--- config.mk ---
export PLATFORM = ihp-sg13g2
export DESIGN_NAME = fp_mant_normalize_seq
export DESIGN_NICKNAME = d
export VERILOG_FILES = /design/src/rtl/fp_pkg.sv /design/src/rtl/fp_norm_shift_step.sv /design/src/rtl/fp_mant_normalize_seq.sv
export SDC_FILE = /design/constraint.sdc
export NUM_CORES = 1
export LEC_CHECK = 0
export BUFFER_PORTS_ARGS = -buffer_cell sg13g2_buf_2
export CORE_MARGIN = 17
export CORE_UTILIZATION = 40
export DETAILED_ROUTE_END_ITERATION = 10
export GPL_TIMING_DRIVEN = 0
export SETUP_SLACK_MARGIN = 0.2
export SLEW_MARGIN = 10
export SYNTH_ARGS = -nofsm -noshare
export SYNTH_HDL_FRONTEND = slang
export SYNTH_SLANG_ARGS = --single-unit
export TNS_END_PERCENT = 20
--- constraint.sdc ---
create_clock -name clk -period 1.3 [get_ports clk]
set_input_delay 0.065 -clock clk [delete_from_list [all_inputs] [get_ports clk]]
set_output_delay 0.065 -clock clk [all_outputs]
set_load 0.005 [all_outputs]
--- src/rtl/fp_pkg.sv ---
// Shared definitions for the float32 add/sub normaliser:
// FP32 field widths, FSM state encoding and the result status flags.
package fp_pkg;

  localparam int MANT_W   = 24;
  localparam int EXP_W    = 8;
  localparam int EXP_BIAS = 127;
  localparam int EXP_INF  = 255;

  typedef enum logic [1:0] {
    IDLE  = 2'd0,
    SHIFT = 2'd1,
    DONE  = 2'd2
  } norm_state_t;

  typedef struct packed {
    logic zero;
    logic denorm;
    logic ovf;
  } norm_flags_t;

endpackage

--- src/rtl/fp_norm_shift_step.sv ---
// One normalisation step: left-shifts the mantissa towards the hidden bit
// and lowers the exponent to match, stopping at the hidden bit or at the
// denormal floor (exponent 1).
// Optional macro FP_NORM_FAST_SHIFT_EN enables a 4-bit step when the top
// nibble is clear and the exponent has room for it.
module fp_norm_shift_step #(
  parameter int MANT_W = fp_pkg::MANT_W,
  parameter int EXP_W  = fp_pkg::EXP_W
) (
  input  logic [MANT_W-1:0] mant_in,
  input  logic [EXP_W-1:0]  exp_in,
  output logic [MANT_W-1:0] mant_next,
  output logic [EXP_W-1:0]  exp_next,
  output logic              done
);

  // Decide whether normalisation is finished, otherwise take one step
  always_comb begin
    mant_next = mant_in;
    exp_next  = exp_in;
    done      = 1'b0;
    if (mant_in[MANT_W-1] || (exp_in <= EXP_W'(1))) begin
      done = 1'b1;
    end
`ifdef FP_NORM_FAST_SHIFT_EN
    else if ((mant_in[MANT_W-1 -: 4] == 4'b0000) && (exp_in > EXP_W'(4))) begin
      mant_next = mant_in << 4;
      exp_next  = exp_in - EXP_W'(4);
    end
`endif
    else begin
      mant_next = mant_in << 1;
      exp_next  = exp_in - EXP_W'(1);
    end
  end

endmodule

--- src/rtl/fp_mant_normalize_seq.sv ---
// Multi-cycle mantissa normaliser for the float32 add/sub datapath.
// Takes the adder's magnitude sum (with carry-out), sign and larger
// exponent, normalises over one or more cycles and presents the fraction,
// exponent and status flags on a valid/ready handshake.
// Optional macro FP_NORM_FAST_SHIFT_EN (in fp_norm_shift_step) speeds up
// long left shifts without changing results.
module fp_mant_normalize_seq
  import fp_pkg::*;
#(
  parameter int MANT_W = fp_pkg::MANT_W,
  parameter int EXP_W  = fp_pkg::EXP_W
) (
  input  logic               clk,
  input  logic               rst_n,
  input  logic               in_valid,
  output logic               in_ready,
  input  logic               in_sign,
  input  logic [EXP_W-1:0]   in_exp,
  input  logic [MANT_W:0]    in_mant,
  output logic               out_valid,
  input  logic               out_ready,
  output logic               out_sign,
  output logic [EXP_W-1:0]   out_exp,
  output logic [MANT_W-2:0]  out_frac,
  output logic               out_sticky,
  output logic               out_zero,
  output logic               out_denorm,
  output logic               out_ovf
);

  localparam logic [EXP_W-1:0] EXP_ALL_ONES = {EXP_W{1'b1}};

  norm_state_t       state_q, state_d;
  logic [MANT_W-1:0] mant_q, mant_d;
  logic [EXP_W-1:0]  exp_q, exp_d;
  logic              sign_q, sign_d;
  logic              sticky_q, sticky_d;
  norm_flags_t       flags_q, flags_d;

  logic [EXP_W-1:0]  exp_eff;
  logic [EXP_W-1:0]  exp_inc;
  logic [MANT_W-1:0] step_mant;
  logic [EXP_W-1:0]  step_exp;
  logic              step_done;

  // A zero exponent behaves as 1 so denormal inputs share the normal path
  assign exp_eff = (in_exp == '0) ? EXP_W'(1) : in_exp;
  assign exp_inc = exp_eff + EXP_W'(1);

  fp_norm_shift_step #(
    .MANT_W (MANT_W),
    .EXP_W  (EXP_W)
  ) u_step (
    .mant_in   (mant_q),
    .exp_in    (exp_q),
    .mant_next (step_mant),
    .exp_next  (step_exp),
    .done      (step_done)
  );

  // Next-state and datapath update for the IDLE/SHIFT/DONE sequence
  always_comb begin
    state_d  = state_q;
    mant_d   = mant_q;
    exp_d    = exp_q;
    sign_d   = sign_q;
    sticky_d = sticky_q;
    flags_d  = flags_q;
    case (state_q)
      IDLE: begin
        if (in_valid) begin
          sign_d   = in_sign;
          sticky_d = 1'b0;
          flags_d  = '0;
          exp_d    = exp_eff;
          mant_d   = in_mant[MANT_W-1:0];
          if (in_mant == '0) begin
            mant_d       = '0;
            exp_d        = '0;
            sign_d       = 1'b0;
            flags_d.zero = 1'b1;
            state_d      = DONE;
          end else if (in_mant[MANT_W]) begin
            mant_d   = in_mant[MANT_W:1];
            exp_d    = exp_inc;
            sticky_d = in_mant[0];
            if (exp_inc == EXP_ALL_ONES) begin
              mant_d      = {1'b1, {(MANT_W-1){1'b0}}};
              flags_d.ovf = 1'b1;
            end
            state_d = DONE;
          end else if (in_mant[MANT_W-1]) begin
            state_d = DONE;
          end else begin
            state_d = SHIFT;
          end
        end
      end
      SHIFT: begin
        if (step_done) begin
          state_d = DONE;
          if (!mant_q[MANT_W-1]) begin
            exp_d          = '0;
            flags_d.denorm = 1'b1;
          end
        end else begin
          mant_d = step_mant;
          exp_d  = step_exp;
        end
      end
      DONE: begin
        if (out_ready) begin
          state_d = IDLE;
        end
      end
      default: state_d = IDLE;
    endcase
  end

  // State and datapath registers; reset drops any word in flight
  always_ff @(posedge clk or negedge rst_n) begin
    if (!rst_n) begin
      state_q  <= IDLE;
      mant_q   <= '0;
      exp_q    <= '0;
      sign_q   <= 1'b0;
      sticky_q <= 1'b0;
      flags_q  <= '0;
    end else begin
      state_q  <= state_d;
      mant_q   <= mant_d;
      exp_q    <= exp_d;
      sign_q   <= sign_d;
      sticky_q <= sticky_d;
      flags_q  <= flags_d;
    end
  end

  assign in_ready   = (state_q == IDLE);
  assign out_valid  = (state_q == DONE);
  assign out_sign   = sign_q;
  assign out_exp    = exp_q;
  assign out_frac   = mant_q[MANT_W-2:0];
  assign out_sticky = sticky_q;
  assign out_zero   = flags_q.zero;
  assign out_denorm = flags_q.denorm;
  assign out_ovf    = flags_q.ovf;

endmodule

; After elaboration in Yosys (flattened, before gate mapping)
; Index checks and enable logic that the tools add are counted.
; W data, S select, Z words.
[classes]
eq_ne = 11
reduce_logical = 10
mux = 34
order_cmp = 1
addsub = 2
n_div = 0
mul = 0
bitwise = 0
shift = 0
[op_table]
columns = cell, count
row1 = $mux W24, 5
row2 = $mux W8, 7
row3 = $pmux W24 S2, 1
row4 = $logic_not A25 Y1, 1
row5 = $mux W23, 1
row6 = $pmux W8 S2, 1
row7 = $mux W2, 7
row8 = $reduce_and A4 Y1, 3
row9 = $mux W1, 10
row10 = $ne A2 B2 Y1 const B, 5
row11 = $add A8 B1 Y8 const B, 1
row12 = $eq A8 B8 Y1 const B, 1
row13 = $le A8 B1 Y1 const B, 1
row14 = $logic_not A8 Y1, 1
row15 = $sub A8 B1 Y8 const B, 1
row16 = $ne A3 B3 Y1 const B, 2
row17 = $pmux W2 S3, 1
row18 = $reduce_and A3 Y1, 1
row19 = $eq A2 B1 Y1 const B, 1
row20 = $eq A2 B2 Y1 const B, 1
row21 = $logic_not A2 Y1, 1
row22 = $ne A2 B1 Y1 const B, 1
row23 = $pmux W1 S2, 1
row24 = $reduce_and A2 Y1, 1
row25 = 2 further kinds, 2
[totals]
mem_bits_ro = 0
memories = 0
word_cells = 66
reg_bits = 39
latchBits = 0
mem_bits_rw = 0

; Depth between registers and ports, before layout
; Gate-level depths: netlist of the first run.
[depth]
depth_word = 9
depth_mapped = 8
ltp_nobuf = 5

; Cells and area by module
; From an unflattened synthesis of the first run, not the netlist that was laid out.
[hier_totals]
cells_unflattened = 320
hier_area_um2 = 5033.8
[modules_own_cells]
columns = mod, n_inst, seq_area_each_um2, area_per_inst_um2, cells_each
row1 = fp_mant_normalize_seq, 1, 1910.6, 4260.8, 265
row2 = fp_norm_shift_step, 1, 0.0, 772.9, 55

; Worst setup path after synthesis of the first run
; Ideal clock, no wire load.
[synth_timing]
path_type = reg-to-reg
start = register exp_q[2] (netlist: out_exp[2])
end = register mant_q[2]
path_stages_with_launch = 7
period_less_slack_ps = 979
arrival_time_ps = 851
path_buffers = 1
required_ps = 1172
slack_ps = 321
setup_time_ps = 128
cell_sequence = dfrbpq_1 > nor4_2 > nand2_2 > a21oi_2 > buf_2 > nand2_1 > o21ai_1
[synth_between]
elab_chain_cells = 5
[synth_rtl]
columns = item, line_no
row1 = "start, declared", fp_mant_normalize_seq.sv:35  ; logic [EXP_W-1:0] exp_q, exp_d;
row2 = "start signal, assigned", fp_mant_normalize_seq.sv:132  ; exp_q <= exp_d;
row3 = $le A8 B1 Y1 *, fp_norm_shift_step.sv:22  ; if (mant_in[MANT_W-1] || (exp_in <= EXP_W'(1))) begin
row4 = $logic_or A1 B1 Y1 *, fp_norm_shift_step.sv:22
row5 = $mux W1, fp_norm_shift_step.sv:22
row6 = $ne A2 B2 Y1 (no line), --
row7 = $reduce_and A4 Y1 (no line) *, --
row8 = "end signal, assigned", fp_mant_normalize_seq.sv:131  ; mant_q <= mant_d;
row9 = "end, declared", fp_mant_normalize_seq.sv:34  ; logic [MANT_W-1:0] mant_q, mant_d;
; Mark *: on every way between the ends. The rest lies on a longest branch, timed or not.
; A chain may end at the register's enable or synchronous reset.

; Final worst setup path of the first run
[layout_timing]
start = register state_q[0]
end = register exp_q[5] (netlist: out_exp[5])
[layout_between]
elab_chain_cells = 3
[layout_rtl]
columns = item, line_no
row1 = "start, declared", fp_mant_normalize_seq.sv:33  ; norm_state_t state_q, state_d;
row2 = "start signal, assigned", fp_mant_normalize_seq.sv:130  ; state_q <= state_d;
row3 = $eq A2 B1 Y1 / $logic_not A2 Y1 (equally long branches), fp_mant_normalize_seq.sv:69  ; case (state_q)
row4 = "$ne A3 B3 Y1 (no line), or another cell as far along", --
row5 = $reduce_and A4 Y1 (no line), --
; Parallel ways exist; a longest one is shown, timed or not.

==> results.md, run 1 <==
* Die H at 140.3 µm
* Crit start category: register
* N_taps at 0
* H-tree levels at 3
* Largest net degree at the start of global routing at 9
* CTS max path bufs at 2
* Share of cells above drive strength 1 at 0.3215
* FP Rows at 27
* Required time of the critical path at 1.42 ns
* Worst-margin pin slew at 0.3059 ns
* N_diodes at 0
* Top FF cell, synth: dfrbpq_1
* R2R depth at 8
* GRT Total Usage at 0.07881
* Initial antenna violation count at 0
* Seq/Total Area, Yosys at 0.4226
* Fillcell total at 633
* Die ar. at approximately 0.020 mm²
* CTS Buf Count at 9
* Leakage at 0.3305 µW
* Port Buffers at 75
* Max Cap Violations at 0
* Worst-Skew Late Latency at 0.23 ns
* Syn_nets at 332
* Clk sinks at 39
* Nets at roughly 460
* CTS root buf: buf_4
* Design Area, Final at a little over 0.006 mm²
* Commonest cells after routing, fill and taps aside: 88 x buf_2, 51 x buf_1, 40 x o21ai_1
* Reg clk slew, reported paths at 0.04 ns
* Max-fanout violation count at 0
* Hold WC Path Type: in2async
* CP Buf/Inv Count at 3
* Yosys cell types at 28
* PwrDens at 825.3 mW/mm²
* IR drop worst, VDD at around 9200 µV
* CP Class: reg2reg
* DR vias/cell at 5.983
* GP Congestion at around 0.52
* Die Wd at 140.3 µm
* Final period util at 0.8930
* Synth warn at 1
* Initial drt markers at 149
* Vias at approximately 2500
* Fmax at 0.8614 GHz
* Syn-to-layout area delta at 34.07%
* Core box area at 0.01078 mm²
* Max FO, Critical Path at 7
* Final Hold Fails at 0
* R2R Setup Slk at 0.14 ns
* Clock skew at roughly 0.0067 ns
* Post-place setup slack at -0.3568 ns
* Critical Path AT at between 1 and 1.5 ns
* Critical path, cell by cell: buf_8 -> buf_16 -> buf_1 -> nand2b_1 -> a21oi_1 -> nand2_1 -> a21oi_1 -> o21ai_1
* CP peak stage delay at 0.26 ns
* # setup viols final at 0
* Crit-path leading delay family: compound AO/OA/AOI/OAI gates
* Placed cell areas at 0.005347 mm²
* Detailed Routing Iterations Pass 1 at 4
* Min Clock Period, post-route at 1.161 ns
* Synth Area per Inst at about 15 µm²
* Synth Instances at a little under 300
* Dpl hpwl at between 8000 and 9000 µm
* CTS tree: done
* RSZ-0062 raised after global routing: true
* Vias in the first global route at roughly 2600
* Hold bufs inserted after CTS at 0
* DRT Wirelength at 11330 µm
* Most common cell after layout, fill and taps aside: buf_2
* Average wire per cell in the routed design at 26.78 µm
* Slew Limit Headroom at 0.8780
* First-pass GRT wire length at 17270 µm
* R2R Path End: out_exp[5]
* CP max stage cell: a21oi_1
* Most used cell, CP: a21oi_1
* CP endpoint kind: register
* Reg2reg start: state_q[0]
* Ports at 76
* Synth Register Bits at 39
* Final Max Slew Viols at 0
* Outcome: finished, final reports clean
* Starting Density at 0.4195
* DRC Markers at 0
* Synth Cell Area at 0.004521 mm²
* Setup TNS at 0 ns
* Final ANT Viol Nets at 0
* Gr ovfl total at 0
* Setup ws final at 0.1390 ns
## cells by family (layout without fill, tap and decap cells)
logic type	count (synthesis)	in the layout	share of synthesized area
AOI/OAI and AO/OA	80	80	0.1716
DFF	39	39	0.4226
and+or+nand+nor	95	95	0.1862
xor gates and xnor gates	7	7	0.02248
buffers and inverters	47	176	0.09272
muxes	26	26	0.1044
## metal layers
layer / vias to the layer above / track usage / routed length, µm
Metal5: - / 0 / 0
Metal4: 0 / 0.001651 / 348
Metal3: 66 / 0.1204 / 4831
Metal2: 1155 / 0.2031 / 6148
Metal1: 1310 / - / -
## registers in the layout, indices dropped and copies added (netlist names)
register    cells
out_zero        1
out_sticky      1
mant_q         24
out_denorm      1
out_sign        1
out_exp         8
state_q         2
out_ovf         1
## synthesized netlist by cell type, types with 2 or more instances
cell type / n / area [µm²]
o21ai_1: 40 / 362.9
dfrbpq_1: 39 / 1911
nand2_1: 37 / 268.5
mux2_1: 26 / 471.7
a22oi_1: 25 / 271.2
buf_1: 25 / 181.4
a21oi_1: 14 / 127.0
nor2_1: 11 / 79.83
buf_2: 10 / 90.72
nand2b_1: 10 / 90.72
nor4_1: 7 / 76.20
inv_1: 6 / 32.66
nor3_1: 5 / 45.36
nand4_1: 4 / 43.55
nor2b_1: 4 / 36.29
xor2_1: 4 / 58.06
and2_1: 3 / 27.22
buf_4: 3 / 43.55
buf_8: 3 / 70.76
nand3_1: 3 / 27.22
nor2_2: 3 / 32.66
xnor2_1: 3 / 43.55
and3_1: 2 / 25.40
nor4_2: 2 / 43.55
or2_1: 2 / 18.14
## worst max-delay path by stage
stage	cells past startpoint	from	endpoint	slack [ns]
6_report	8	state_q[0]	out_exp[5]	0.14
5_1_grt	8	state_q[0]	out_exp[5]	0.08
4_1_cts	11	state_q[0]	mant_q[1]	0.15
3_5_place_dp	11	state_q[0]	mant_q[2]	-0.36
3_3_place_gp	6	out_exp[2]	mant_q[0]	0.16
2_1_floorplan	6	out_exp[2]	mant_q[2]	0.32
## metrics by stage
stage | instances | hold slack, ns | util | total power (µW)
2_1_floorplan | 294 | 0.1620 | - | 3375
3_3_place_gp | 369 | 0.2394 | 0.4827 | 4043
3_5_place_dp | 389 | 0.2458 | 0.4961 | 4112
4_1_cts | 415 | 0.001546 | 0.5468 | 4885
5_1_grt | 423 | 0.005246 | 0.5625 | 5286
6_report | 423 | 0.007993 | 0.5625 | 5003
## report_power, final
part / switching [µW] / internal [µW]
sequential: 282 / 2350
clock: 288 / 256
combinational: 795 / 1030
total: 1360 / 3640
## timing repair
item | in CTS | in global routing
pin swaps | 16 | 9
gates cloned | 0 | 0
endpoints found under the setup margin | 33 | 37
setup buffers | 16 | 8
gates resized for setup | 38 | 22
## area by class of cell
type / instances / area (µm²) / share of cell area
multi-input combinational: 208 / 2210 / 0.3646
sequential: 39 / 1921 / 0.3170
timing repair buffer: 119 / 1276 / 0.2104
buffer: 41 / 486.3 / 0.08022
clock buffer: 9 / 130.6 / 0.02155
inverter: 6 / 32.66 / 0.005388
clock inverter: 1 / 5.443 / 0.0008979
No activity file was read; power rests on OpenSTA's default activity.
==> inputs of run 2 (changes only) <==
==> constraint.sdc (replaced) <==
create_clock -name clk -period 1.3 [get_ports clk]
set_input_delay 0.195 -clock clk [delete_from_list [all_inputs] [get_ports clk]]
set_output_delay 0.195 -clock clk [all_outputs]
set_load 0.005 [all_outputs]
==> results.md, run 2 (synthesized netlist as in run 1, its figures left out) <==
* Dpl hpwl at 8428 µm
* Nets at ~460
* CP endpoint kind: register
* Slew Limit Headroom at 0.8802
* Ports at 76
* Worst-Skew Late Latency at 0.23 ns
* Hold Path Origin: in_sign
* # setup viols final at 0
* CTS max path bufs at 2
* DR vias/cell at about 6.0
* Post-place setup slack at -0.3568 ns
* Final period util at 0.8964
* IR drop worst, VDD at 9250 µV
* N_diodes at 0
* Crit start category: input pin
* Critical path, cell by cell: buf_2 -> buf_2 -> buf_1 -> buf_2 -> buf_2 -> mux2_1 -> a22oi_1 -> o21ai_1
* Die H at 140.3 µm
* Core box area at 0.01078 mm²
* GRT Total Usage at 0.07866
* Hold bufs inserted after CTS at 0
* Min-Delay Endpoint: out_sign
* R2R Path End: mant_q[17]
* Syn-to-layout area delta at 34.15%
* Crit path depth at 8
* CTS Buf Count at 9
* Commonest cells after routing, fill and taps aside: 90 x buf_2, 49 x buf_1, 40 x o21ai_1
* Port Buffers at 75
* N_taps at 0
* Fillcell total at 633
* Outcome: finished, final reports clean
* Final ANT Viol Nets at 0
* Gr ovfl total at 0
* Min-Delay Path Depth at 3
* Most used cell, CP: buf_2
* CP peak stage delay at 0.20 ns
* Die Wd at 140.3 µm
* Core Util, Final at 0.5628
* Average wire per cell in the routed design at 26.75 µm
* PwrDens at 824.3 mW/mm²
* Reg2reg start: state_q[1]
* Leakage at roughly 0.33 µW
* Die ar. at 0.01969 mm²
* Max-fanout violation count at 0
* Detailed Routing Iterations Pass 1 at 4
* Clock skew at 0.006864 ns
* Vias at 2536
* DRT Wirelength at 11320 µm
* R2R Setup Slk at roughly 0.14 ns
* DRC Markers at 0
* Most common cell after layout, fill and taps aside: buf_2
* Final Hold Fails at 0
* Worst-margin pin slew at 0.3003 ns
* Required time of the critical path at 1.41 ns
* CP startpoint: in_mant[24]
* Starting Density at 0.4195
* Vias in the first global route at 2580
* Initial antenna violation count at 0
* RSZ-0062 raised after global routing: true
* Critical Path AT at 1.28 ns
* CP max stage cell: buf_1
* CP Class: in2reg
* Min Clock Period, post-route at 1.165 ns
* R2R depth at 11
* Share of cells above drive strength 1 at 0.3262
* FP Rows at 27
* Reg clk slew, reported paths at 0.05 ns
* Initial drt markers at 153
* CTS root buf: buf_4
* Max Cap Violations at 0
* Hold WC Path Type: in2reg
* GP Congestion at 0.5229
* Fmax at ~0.86 GHz
* H-tree levels at 3
* Largest net degree at the start of global routing at 9
* Final Max Slew Viols at 0
* CP Buf/Inv Count at 5
* Crit-path leading delay family: buffers and inverters
* Clk sinks at 39
* Setup ws final at 0.1347 ns
* First-pass GRT wire length at 17220 µm
* Max FO, Critical Path at 8
* CTS tree: done
* Largest Register: mant_q
* Max FFs per register at 24
[run 2: changes by cell type in the layout (fill, tap and decap cells not counted)]
cell,previous run,this run
buf_1,51,49
buf_2,88,90
[run 2: report_power, final]
part | switching, µW | internal, µW | total [µW]
Sequential | 281 | 2350 | 2630
Clock | 285 | 256 | 542
Combinational | 795 | 1030 | 1830
Total | 1360 | 3640 | 5000
[run 2: per-stage QoR]
stage	TNS (ns)	cell area [µm²]	hold slack [ns]	total power (µW)	std cells
2_1_floorplan	0	4521	0.2696	3375	294
3_3_place_gp	0	5202	0.2713	4043	369
3_5_place_dp	-6.396	5347	0.2826	4112	389
4_1_cts	0	5897	0.1315	4886	415
5_1_grt	0	6066	0.1352	5286	423
6_report	0	6066	0.1408	5000	423
[run 2: worst max-delay path by stage]
| stage | endpoint | slack, ns |
|---|---|---|
| 5_1_grt | out_exp[5] | 0.08 |
| 3_5_place_dp | mant_q[2] | -0.36 |
| 3_3_place_gp | mant_q[4] | 0.1 |
| 2_1_floorplan | mant_q[2] | 0.32 |
| 4_1_cts | mant_q[1] | 0.15 |
| 6_report | mant_q[17] | 0.13 |
[run 2: per-layer routing]
layer	vias up	wire, µm	GRT usage
Metal1	1312	-	-
Metal2	1155	6179	0.2024
Metal5	-	0	0
Metal3	69	4823	0.1204
Metal4	0	313	0.001651
[run 2: area by class of cell]
cell class | count | area (µm²) | share of cell area
Inverter | 6 | 32.66 | 0.005384
Buffer | 41 | 486.3 | 0.08017
Clock inverter | 1 | 5.443 | 0.0008974
Multi-Input combinational cell | 208 | 2210 | 0.3643
Clock buffer | 9 | 130.6 | 0.02154
Timing Repair Buffer | 119 | 1279 | 0.2109
Sequential cell | 39 | 1921 | 0.3168
[run 2: tightest hold or removal path, cell delays in order]
cell,delay (ns)
buf_2,0.06
nand2_1,0.03
o21ai_1,0.05
[run 2: timing repair]
action / CTS / global route
pin swaps: 16 / 9
hold endpoints to repair: 0 / 0
endpoints found under the setup margin: 34 / 39
setup buffers: 16 / 8
gates resized for setup: 40 / 22
==> inputs of run 3 (changes only) <==
- CORE_ASPECT_RATIO: not set -> 1.2
==> results.md, run 3 (synthesized netlist as in run 1, its figures left out) <==
* Max FO, Critical Path at 5
* Max Cap Violations at 0
* # setup viols final at 0
* Vias in the first global route at 2682
* Hold WC Path Type: in2reg
* Grt peak-use layer: Metal2
* Most used cell, CP: buf_1
* Dpl hpwl at between 8000 and 9000 µm
* CP max stage cell: dfrbpq_1
* Initial drt markers at about 190
* Most common cell after layout, fill and taps aside: buf_2
* GP Congestion at 0.5578
* CTS Buf Count at 9
* Hold Slack at 0.1288 ns
* Max FFs per register at 24
* Grt Metal4 use at 0
* Largest Register: mant_q
* H-tree levels at 3
* First-pass GRT wire length at 17910 µm
* PwrDens at 820.7 mW/mm²
* Vias at 2612
* Internal power at 3633 µW
* Ports at 76
* Metal2 Usage GRT at 0.2380
* Fmax at 0.8698 GHz
* Area of the multi-input gates at 0.002230 mm²
* DP Cell Count at between 300 and 400
* Setup ws final at between 0.15 and 0.2 ns
* Worst-Skew Late Latency at 0.24 ns
* Slew Limit Headroom at 0.9011
* IR drop worst, VDD at around 7900 µV
* Die H at 150.5 µm
* FP Rows at 30
* RSZ-0062 raised after global routing: true
* Clk network pwr share at 0.109
* DR vias/cell at 6.046
* Port Buffers at between 70 and 80
* Sw Share at 0.2754
* Critical Path AT at 1.27 ns
* Initial antenna violation count at 0
* Final Max Slew Viols at 0
* Fillcell total at 634
* Gr ovfl total at 0
* Metal4 WL at 503 µm
* Average wire per cell in the routed design at roughly 27 µm
* Crit start category: register
* Syn-to-layout area delta at 35.11%
* Clock skew at roughly 0.0026 ns
* Final period util at 0.8843
* CTS tree: done
* Seq pwr share at 0.525
* Required time of the critical path at 1.42 ns
* Share of cells above drive strength 1 at 0.3310
* Nets at around 470
* Clk sinks at 39
* Wire length on Metal2 at ~6400 µm
* CP Class: reg2reg
* Starting Density at 0.4133
* Reg clk slew, reported paths at 0.04 ns
* CTS max path bufs at 2
* Die ar. at 0.01972 mm²
* Commonest cells after routing, fill and taps aside: 88 x buf_2, 56 x buf_1, 40 x o21ai_1
* GRT Total Usage at 0.08341
* Min Clock Period, post-route at 1.150 ns
* DRC Markers at 0
* Leakage at approximately 0.34 µW
* Post-place setup slack at -0.3021 ns
* Worst-margin pin slew at 0.2480 ns
* Metal3 wire len at 4709 µm
* N_taps at 0
* Die Wd at 131.1 µm
* Final ANT Viol Nets at 0
* Critical path, cell by cell: buf_4 -> buf_8 -> nand2b_1 -> buf_1 -> buf_1 -> buf_1 -> buf_1 -> buf_2 -> buf_8 -> nor2_2 -> a21oi_2 -> nor2_2 -> a21oi_1
* Largest net degree at the start of global routing at 9
* Core box area at 0.01094 mm²
* FF/Latch Area at 0.001920 mm²
* CTS root buf: buf_4
* CP peak stage delay at 0.17 ns
* CP endpoint kind: register
* Combinational Power Share at 0.366
* Outcome: finished, final reports clean
* Metal3 GRT Util at 0.1146
* DRT Wirelength at 11640 µm
* Finished Layout Cells at 432
* N_diodes at 0
* Detailed Routing Iterations Pass 1 at 4
* Final Hold Fails at 0
* Max-fanout violation count at 0
* NetSw at 1381 µW
[run 3: cell types whose count changed in the layout (fill, tap and decap cells not counted), moves of 3 or more]
cell and delta:
a21oi_1 -3, buf_16 -3, buf_1 +7, buf_4 +4, a21oi_2 +3, buf_8 +3
[run 3: power by group through the flow]
stage          Sequential [µW]  Combinational, µW  Clock (µW)
3_5_place_dp              2630               1490           0
2_1_floorplan             2550                826           0
3_3_place_gp              2620               1420           0
4_1_cts                   2620               1740         560
6_report                  2630               1840         544
5_1_grt                   2690               2010         618
[run 3: critical path: cells and delay by family, from the launching register on]
kind                   cells  cell delay (ns)
AO/OA/AOI/OAI              2             0.07
buffers and inverters      8             0.57
flip-flops                 1             0.17
AND/OR/NAND/NOR            3             0.22
[run 3: final timing paths]
kind	from	end	slack (ns)	cells after the start
worst max-delay path	state_q[1]	mant_q[23]	0.15	13
worst min-delay path	in_sign	out_sign	0.13	3
worst max register to register	state_q[1]	mant_q[23]	0.15	13
worst min register to register	out_sign	out_sign	0.29	2
max in group asynchronous	rst_n	mant_q[23]	0.66	3
min in group asynchronous	rst_n	state_q[0]	0.30	2
[run 3: repair_timing]
item | CTS | global route
setup buffers | 26 | 7
resized for setup | 43 | 22
pin swaps | 12 | 7
hold buffers | 0 | 0
setup endpoints to repair | 33 | 38
hold endpoints to repair | 0 | 0
cloned | 0 | 0
[run 3: stage by stage]
stage	area [µm²]	TNS, ns	total power [µW]	utilization
finish	6109	0	5014	0.5584
CTS	5960	0	4925	0.5448
detailed placement	5347	-4.045	4119	0.4887
global placement	5202	0	4040	0.4755
global route	6109	0	5316	0.5584
floorplan	4521	0	3375	-
[run 3: cell type report]
class	instances	share of cell area
Sequential cell	39	0.3142
Timing Repair Buffer	128	0.2147
Multi-Input combinational cell	208	0.3650
Clock inverter	1	0.0008910
Inverter	6	0.005346
Buffer	41	0.07841
Clock buffer	9	0.02138
[run 3: metal layers]
layer,part of all wire,vias to the layer above
Metal5,0,-
Metal4,0.043,0
Metal3,0.40,108
Metal2,0.55,1174
Metal1,-,1330
